===== src/rtl/robot_pkg.sv =====
// Shared command and wheel codes for the two-wheel drive controller.
// Combinational definitions only; no latency.
// No flow control: constants and types only.
package robot_pkg;

    localparam logic [2:0] STAY1         = 3'b000;
    localparam logic [2:0] STAY2         = 3'b100;
    localparam logic [2:0] MOVE_FORWARD  = 3'b111;
    localparam logic [2:0] TURN_LEFT1    = 3'b101;
    localparam logic [2:0] TURN_LEFT2    = 3'b010;
    localparam logic [2:0] TURN_RIGHT1   = 3'b110;
    localparam logic [2:0] MOVE_BACKWARD = 3'b011;

    localparam logic [1:0] WHL_STOP = 2'b00;
    localparam logic [1:0] WHL_FWD  = 2'b01;
    localparam logic [1:0] WHL_REV  = 2'b10;

    typedef enum logic {
        OFF = 1'b0,
        ON  = 1'b1
    } state_t;

endpackage


===== src/rtl/robot_cmd_decoder.sv =====
// Maps a motion command to per-wheel drive codes plus a forward flag.
// Purely combinational, zero latency.
// No backpressure; output follows input continuously.
module robot_cmd_decoder
    import robot_pkg::*;
(
    input  logic [2:0] move,
    output logic [1:0] left_code,
    output logic [1:0] right_code,
    output logic       is_forward
);

    always_comb begin
        left_code  = WHL_STOP;
        right_code = WHL_STOP;
        is_forward = 1'b0;
        case (move)
            MOVE_FORWARD: begin
                left_code  = WHL_FWD;
                right_code = WHL_FWD;
                is_forward = 1'b1;
            end
            MOVE_BACKWARD: begin
                left_code  = WHL_REV;
                right_code = WHL_REV;
            end
            TURN_RIGHT1: begin
                left_code  = WHL_FWD;
                right_code = WHL_REV;
            end
            TURN_LEFT1, TURN_LEFT2: begin
                left_code  = WHL_REV;
                right_code = WHL_FWD;
            end
            // STAY1, STAY2 and the unused 001 all hold the wheels stopped
            default: begin
                left_code  = WHL_STOP;
                right_code = WHL_STOP;
            end
        endcase
    end

endmodule


===== src/rtl/robot_ctrl.sv =====
// Two-wheel drive controller: power FSM, obstacle gating, registered outputs.
// One cycle from inputs to every output; reset clears outputs asynchronously.
// No backpressure: a new command is accepted on every clock edge.
module robot_ctrl
    import robot_pkg::*;
(
    input  logic       clk_i,
    input  logic       rst_i,
    input  logic       motor_on_i,
    input  logic [2:0] move_i,
    input  logic       tracker_fwrd_i,
    output logic       motor_status_o,
    output logic       tracker_status_o,
    output logic [1:0] left_motor_o,
    output logic [1:0] right_motor_o
);

    state_t     state;
    state_t     next_state;
    logic [1:0] dec_left;
    logic [1:0] dec_right;
    logic       dec_is_fwd;
    logic [1:0] left_nxt;
    logic [1:0] right_nxt;

    robot_cmd_decoder u_decoder (
        .move       (move_i),
        .left_code  (dec_left),
        .right_code (dec_right),
        .is_forward (dec_is_fwd)
    );

    always_ff @(posedge clk_i or posedge rst_i) begin
        if (rst_i) begin
            state <= OFF;
        end else begin
            state <= next_state;
        end
    end

    always_comb begin
        next_state = state;
        case (state)
            OFF:     if (motor_on_i)  next_state = ON;
            ON:      if (!motor_on_i) next_state = OFF;
            default: next_state = OFF;
        endcase
    end

    // Gating uses the live enable so power-on and power-off both take effect
    // on the edge where the enable is sampled, not one cycle later.
    always_comb begin
        left_nxt  = dec_left;
        right_nxt = dec_right;
        if (!motor_on_i || (dec_is_fwd && tracker_fwrd_i)) begin
            left_nxt  = WHL_STOP;
            right_nxt = WHL_STOP;
        end
    end

    always_ff @(posedge clk_i or posedge rst_i) begin
        if (rst_i) begin
            left_motor_o     <= WHL_STOP;
            right_motor_o    <= WHL_STOP;
            tracker_status_o <= 1'b0;
        end else begin
            left_motor_o     <= left_nxt;
            right_motor_o    <= right_nxt;
            tracker_status_o <= tracker_fwrd_i;
        end
    end

    assign motor_status_o = (state == ON);

endmodule


===== config.mk =====
export PLATFORM = asap7
export DESIGN_NAME = robot_ctrl
export DESIGN_NICKNAME = d
export VERILOG_FILES = /design/src/rtl/robot_pkg.sv /design/src/rtl/robot_cmd_decoder.sv /design/src/rtl/robot_ctrl.sv
export SDC_FILE = /design/constraint.sdc
export NUM_CORES = 1
export LEC_CHECK = 0
export BUFFER_PORTS_ARGS = -buffer_cell BUFx4_ASAP7_75t_R
export CAP_MARGIN = 20
export CORE_AREA = 2 2 6.1 6.3
export CORNER = TC
export DETAILED_ROUTE_END_ITERATION = 7
export DIE_AREA = 0 0 8.1 8.3
export MAX_ROUTING_LAYER = M5
export PLACE_DENSITY = 0.47
export SLEW_MARGIN = 20
export SYNTH_ARGS = -nofsm -noshare
export SYNTH_HDL_FRONTEND = slang
export SYNTH_SLANG_ARGS = --single-unit

===== constraint.sdc =====
# times in ps, capacitances in fF
create_clock -name clk_i -period 106 [get_ports clk_i]
set_input_delay 10.6 -clock clk_i [delete_from_list [all_inputs] [get_ports clk_i]]
set_output_delay 10.6 -clock clk_i [all_outputs]
set_load 5 [all_outputs]

Word level (Yosys, flattened, before mapping)
Cells that the tools add are included.
Widths: inputs -> output; s select.

storage, ports and cells
  input bits = 7
  logic and storage cells = 22
  output and inout bits = 6
  bits in registers = 6

cells by class
  mux-type cells = 6
  equality and inequality tests = 5
  reductions and logical operators = 7

operator list
  kind                number
  $eq 3x3->1 const B  3
  $pmux 2 s2          2
  $eq 3x2->1 const B  2
  $reduce_or 3->1     2
  $mux 2              2
  $reduce_or 2->1     2
  $mux 1              2
  $logic_and 1x1->1   1
  $logic_not 1->1     1
  $logic_or 1x1->1    1

Longest topological paths before layout
Gate-level depths: netlist (run 1).

  depth after elaboration = 5
  gate-level depth with buffers = 3
  gate-level depth less buffers = 3

By module
From an unflattened synthesis (run 1), not the netlist that was laid out.

second synthesis, totals
  cells, all modules = 30
  area, all modules = 4.126 um^2

by module, submodules not included
  module             sequential area each (um^2)  times used  area each (um^2)  cells each
  robot_ctrl         2.274                        1           3.178             19
  robot_cmd_decoder  0.000                        1           0.948             11

Worst setup path before layout (run 1)
Ideal clock, no wire load.

  kind = register to output
  start point = reg left_motor_o[0]
  end point = out left_motor_o[0]
  cell stages (with the launch flop) = 2
  slack = 16.0 ps
  data arrival time = 79.4 ps
  data required time = 95.4 ps
  buffers on the path = 0
  cells stage by stage = DFFASRHQNx1 -> INVx1

RTL lines
  element                 RTL line          source
  start, declared         robot_ctrl.sv:14  output logic [1:0] left_motor_o,
  start signal, assigned  robot_ctrl.sv:67  left_motor_o <= left_nxt;

No word-level cell between the ends.

Final worst setup path (run 1)
  start point = reg left_motor_o[1]
  end point = out left_motor_o[1]

No word-level cell between the ends.

==> results.yml, run 1 <==
final_layout:
  regArea_um2: 2.27
  nets: 60
  drive_gt1_frac: 0.471
  fin_area_um2: 6.87
  n_fill_cell: 83
  antennaDiodeCount: 0
  area_growth_syn_to_layout_pct: 78.4
  multiInputGateArea_um2: 1.04
floorplanning:
  dieArea_um2: 67.2
  die_w_um: 8.10
  boundaryPins: 13
  die-height_um: 8.30
  initial_core_util: 0.238
  coreArea_um2: 16.2
  rows: 15
synth:
  ys_ff_latch: 6
  synth.area.top_cells: "DFFASRHQNx1, INVx1, AND3x1, OA21x2, XOR2x1"
  seq_area_frac_synth: 0.591
  synth-warning-count: 1
  synth_top_cell_area_share: 0.591
  synth_area_um2: 3.85
  syn_avg_cell_area_um2: 0.137
  synth_cell_types: 9
  yosysTopAreaCell: "DFFASRHQNx1"
  postSynthCellCount: 28
setup_path:
  crit_buf_inv: 2
  crit_required_ps: 95
  path_depth: 2
  max_stage_delay_ps: 55
  start_kind: "flop"
  crit_path_end_kind: "output port"
  critPathTopFamily: "flip-flops"
  cp.arrival_ps: 125
  crit_type: "reg -> out"
  critical_path.endpoint: "left_motor_o[1]"
  cp_cell_sequence: "INVx1 -> BUFx6f"
  cp_slowest_cell: "DFFASRHQNx1"
  crit_fanout: 1
  crit_start: "left_motor_o[1]"
detailed_routing:
  wl_per_cell_um: 0.926
  finalWirelength_um: 75
  num_vias: 300
  ant_nets: 0
  vias_per_cell: 3.70
  first_iter_violations: 0
  drc: 0
  drtPass1Iterations: 1
clock_tree:
  cts_tree: "built"
  cts.path.max_buffers: 2
  numCtsBuffers: 3
  path_clk_slew_ps: 12
  cts_sinks: 6
  htree_num_levels: 1
  root_buffer: "BUFx2"
global_route:
  track_usage: 0.0216
  grt_pass1_wl_um: 128
  grt_pass1_vias: 311
  grt_remaining_overflow: 0
  grt_max_degree: 7
timing:
  drv_slew: 0
  setup_viol: 6
  whs_ps: 1.96
  finalCritPeriodShare: 1.28
  slew-limit-headroom: 0.848
  max_freq_mhz: 7370
  rsz0062_at_grt: "true"
  layout_min_cycle_time_ps: 136
  hold_violations: 0
  worst_slack_ps: -29.7
  worstMarginPinSlew_ps: 48.8
status:
  status: "finished, violations left"
  violations: "setup timing"
place:
  dpl_cell_area_um2: 6.17
  io_buffers: 12
  gp_congestion: 0.516
  dp_hpwl_um: 68
run:
  drv_cap: 0
power_and_ir_drop:
  leakagePower_nw: 5.08
  ir_worst_vdd_v: 0.00339
  cellPowerDensity_nw_per_um2: 20300
worst_hold_path:
  hold_path_class: "in -> reg"
  min_from: "tracker_fwrd_i"
## cells in the mapped netlist
| master | count |
|---|---|
| XOR2x1 | 1 |
| DFFASRHQNx1 | 6 |
| OA211x2 | 1 |
| TIEHIx1 | 1 |
| AND2x2 | 1 |
| INVx2 | 1 |
| INVx1 | 10 |
| OA21x2 | 3 |
| AND3x1 | 4 |
## area by class of cell
type | instances | area share
Tie cell | 6 | 0.0382
Timing Repair Buffer | 15 | 0.248
Multi-Input combinational cell | 10 | 0.151
Tap cell | 30 | 0.127
Sequential cell | 6 | 0.331
Inverter | 11 | 0.0722
Clock buffer | 3 | 0.0318
## per-layer routing
metal | vias up | global-route usage | routed length, µm
M1 | 119 | - | -
M2 | 152 | 0.0208 | 21
M3 | 20 | 0.0288 | 34
M4 | 9 | 0.00960 | 9
M5 | 0 | 0.0255 | 10
M6 | 0 | - | 0
M7 | - | - | 0
## state kept, by name (all words and copies together), names as in the netlist
register / count
motor_status_o: 1
right_motor_o: 2
left_motor_o: 2
tracker_status_o: 1
## layout by cell type (no fill, tap or decap), drive strengths merged
cell       instances
TIEHI              6
AND2               1
INV               11
AND3               4
OA21               3
OA211              1
XOR2               1
DFFASRHQN          6
BUF               18
## kinds of logic (layout without fill, tap and decap cells)
family | after synthesis | after routing | synth area share
buffers and inverters | 11 | 29 | 0.129
flip-flops | 6 | 6 | 0.591
AND/OR/NAND/NOR | 5 | 5 | 0.114
AO/OA/AOI/OAI | 4 | 4 | 0.110
other | 1 | 6 | 0.0114
XOR/XNOR | 1 | 1 | 0.0455
## power by group
part / switching [mW] / internal [mW]
registers: 0.000882 / 0.0499
clock network: 0.0218 / 0.0286
logic: 0.0184 / 0.0196
total: 0.0411 / 0.0982
## worst min-delay path by stage
stage / endpoint / slack [ps] / cells after the start
2_1_floorplan: motor_status_o / 0.2 / 0
3_3_place_gp: tracker_status_o / 24 / 1
3_5_place_dp: tracker_status_o / 24 / 1
4_1_cts: tracker_status_o / 1 / 2
5_1_grt: tracker_status_o / 0.8 / 2
6_report: tracker_status_o / 2 / 2
## per-stage QoR
stage          setup WS (ps)  power [mW]  cells  utilization  setup TNS, ps
2_1_floorplan           16.0      0.0691     33            -              0
3_5_place_dp           -7.59      0.0849     75        0.381          -11.5
4_1_cts                -30.9       0.141     81        0.424           -181
5_1_grt                -35.1       0.146     81        0.424           -206
6_report               -29.7       0.139     81        0.424           -173
3_3_place_gp           -6.55      0.0845     75        0.381          -8.62
## repair_timing
item / CTS / global route
setup endpoints to repair: 6 / 6
hold buffers: 3 / 0
hold endpoints to repair: 8 / 0
setup buffers: 0 / 0
resized for setup: 12 / 0
Note: power is estimated with default switching activity, not from simulation.
==> inputs of run 2 (changes only) <==
Clock period 106 ps to 130 ps, I/O delays scaled along.
==> run 2 against run 1 <==
  * Non-clock buffer count unchanged
  * Sequential share of layout area did not move
  * The run still ends with setup timing unresolved
  * Highest routed layer unchanged
  * Clock power decreased by 19%
  * Wire length fell by 2.7%
  * Sequential power down 18%
  * Worst setup slack gained 22 ps
  * Via count down 4.3%
==> results.yml, run 2 (synthesized netlist as in run 1, its figures left out) <==
status:
  status: "finished, violations left"
  violations: "setup timing"
detailed_routing:
  drc: 0
  wl_m2_um: 17
  finalWirelength_um: 73
  vias_per_cell: 3.54
  m3_length_um: 32
  wl_per_cell_um: 0.901
  first_iter_violations: 6
  wl_m4_um: 11
  routed.top_layer: "M5"
  drtPass1Iterations: 2
  ant_nets: 0
  num_vias: 287
global_route:
  grt_pass1_vias: 298
  grt_max_degree: 7
  track_usage: 0.0207
  grt_remaining_overflow: 0
  grt_pass1_wl_um: 124
setup_path:
  crit_required_ps: 117
  start_kind: "flop"
  max_stage_delay_ps: 54
  crit_type: "reg -> out"
  cp_slowest_cell: "DFFASRHQNx1"
  crit_path_end_kind: "output port"
  cp_cell_sequence: "INVx1 -> BUFx6f"
  crit_fanout: 1
  cp.arrival_ps: 125
final_layout:
  antennaDiodeCount: 0
  layout_commonest_cell: "INVx1"
  top_regs: "left_motor_o: 2 flops, right_motor_o: 2 flops"
  regArea_um2: 2.27
  multiInputGateArea_um2: 1.04
  n_fill_cell: 98
  nets: 60
  drive_gt1_frac: 0.471
  area_growth_syn_to_layout_pct: 78.4
floorplanning:
  boundaryPins: 13
  coreArea_um2: 16.2
  die-height_um: 8.30
  initial_core_util: 0.238
  rows: 15
  die_w_um: 8.10
  dieArea_um2: 67.2
power_and_ir_drop:
  leakagePower_nw: 5.08
  p_comb_frac: 0.273
  clock_power_share: 0.361
  cellPowerDensity_nw_per_um2: 16500
  p_total_mw: 0.113
  p_int_mw: 0.0800
  p_switching_mw: 0.0332
  ir_worst_vdd_v: 0.00273
  p_seq_frac: 0.366
  switching_share: 0.293
timing:
  slew-limit-headroom: 0.853
  finalCritPeriodShare: 1.06
  hold_violations: 0
  worst_slack_ps: -7.59
  rsz0062_at_grt: "true"
  layout_min_cycle_time_ps: 138
  drv_slew: 0
  worstMarginPinSlew_ps: 47.1
  setup_viol: 6
  whs_ps: 4.57
  max_freq_mhz: 7270
worst_hold_path:
  holdPathStages: 2
  min_from: "tracker_fwrd_i"
  min_to: "tracker_status_o"
  hold_path_class: "in -> reg"
place:
  dp_hpwl_um: 68.7
  io_buffers: 12
  gp_congestion: 0.516
clock_tree:
  cts_sinks: 6
  cts.path.max_buffers: 2
  htree_num_levels: 1
  cts_tree: "built"
  numCtsBuffers: 3
  path_clk_slew_ps: 12
  root_buffer: "BUFx2"
run:
  drv_cap: 0
## run 2: power groups by stage
stage,clock [mW],sequential (mW),combinational (mW)
after floorplan,0,0.0421,0.0142
after global placement,0,0.0421,0.0268
after detailed placement,0,0.0422,0.0270
after CTS,0.0414,0.0415,0.0313
after global routing,0.0439,0.0415,0.0324
final,0.0409,0.0415,0.0309
## run 2: worst max-delay path by stage
stage	end	slack, ps	from	cells past startpoint
after floorplan	left_motor_o[0]	38	left_motor_o[0]	1
after global placement	right_motor_o[0]	15	move_i[2]	4
after global routing	motor_status_o	-12	motor_status_o	2
after CTS	motor_status_o	-9	motor_status_o	2
final	motor_status_o	-8	motor_status_o	2
after detailed placement	right_motor_o[0]	14	move_i[2]	4
## run 2: critical path: cells and delay by family, from the launching register on
family | cells | cell delay (ps)
flip-flops | 1 | 54
buffers and inverters | 2 | 35
## run 2: metrics by stage
step / setup TNS, ps / std cells / util / instance area, µm² / setup WS, ps
floorplan: 0 / 33 / - / 4.07 / 37.6
global placement: 0 / 75 / 0.381 / 6.17 / 15.4
detailed placement: 0 / 75 / 0.381 / 6.17 / 14.2
CTS: -49.0 / 81 / 0.424 / 6.87 / -8.66
global route: -67.4 / 81 / 0.424 / 6.87 / -12.3
finish: -43.1 / 81 / 0.424 / 6.87 / -7.59
## run 2: layout make-up
cell class,count,area share
clock buffer,3,0.0318
inverter,11,0.0722
multi-input combinational,10,0.151
sequential,6,0.331
tap,30,0.127
tie,6,0.0382
timing repair buffer,15,0.248
## run 2: what timing repair did
| action | CTS | global route |
|---|---|---|
| gates resized for setup | 12 | 0 |
| endpoints found under the hold margin | 8 | 0 |
| hold buffers | 3 | 0 |
| gates cloned | 0 | 0 |
| setup endpoints to repair | 6 | 6 |
| setup buffers | 0 | 0 |
## run 2: metal layers
| layer | global-route usage | vias up |
|---|---|---|
| M1 | - | 119 |
| M2 | 0.0172 | 143 |
| M3 | 0.0279 | 15 |
| M4 | 0.00900 | 10 |
| M5 | 0.0274 | 0 |
| M6 | - | 0 |
| M7 | - | - |
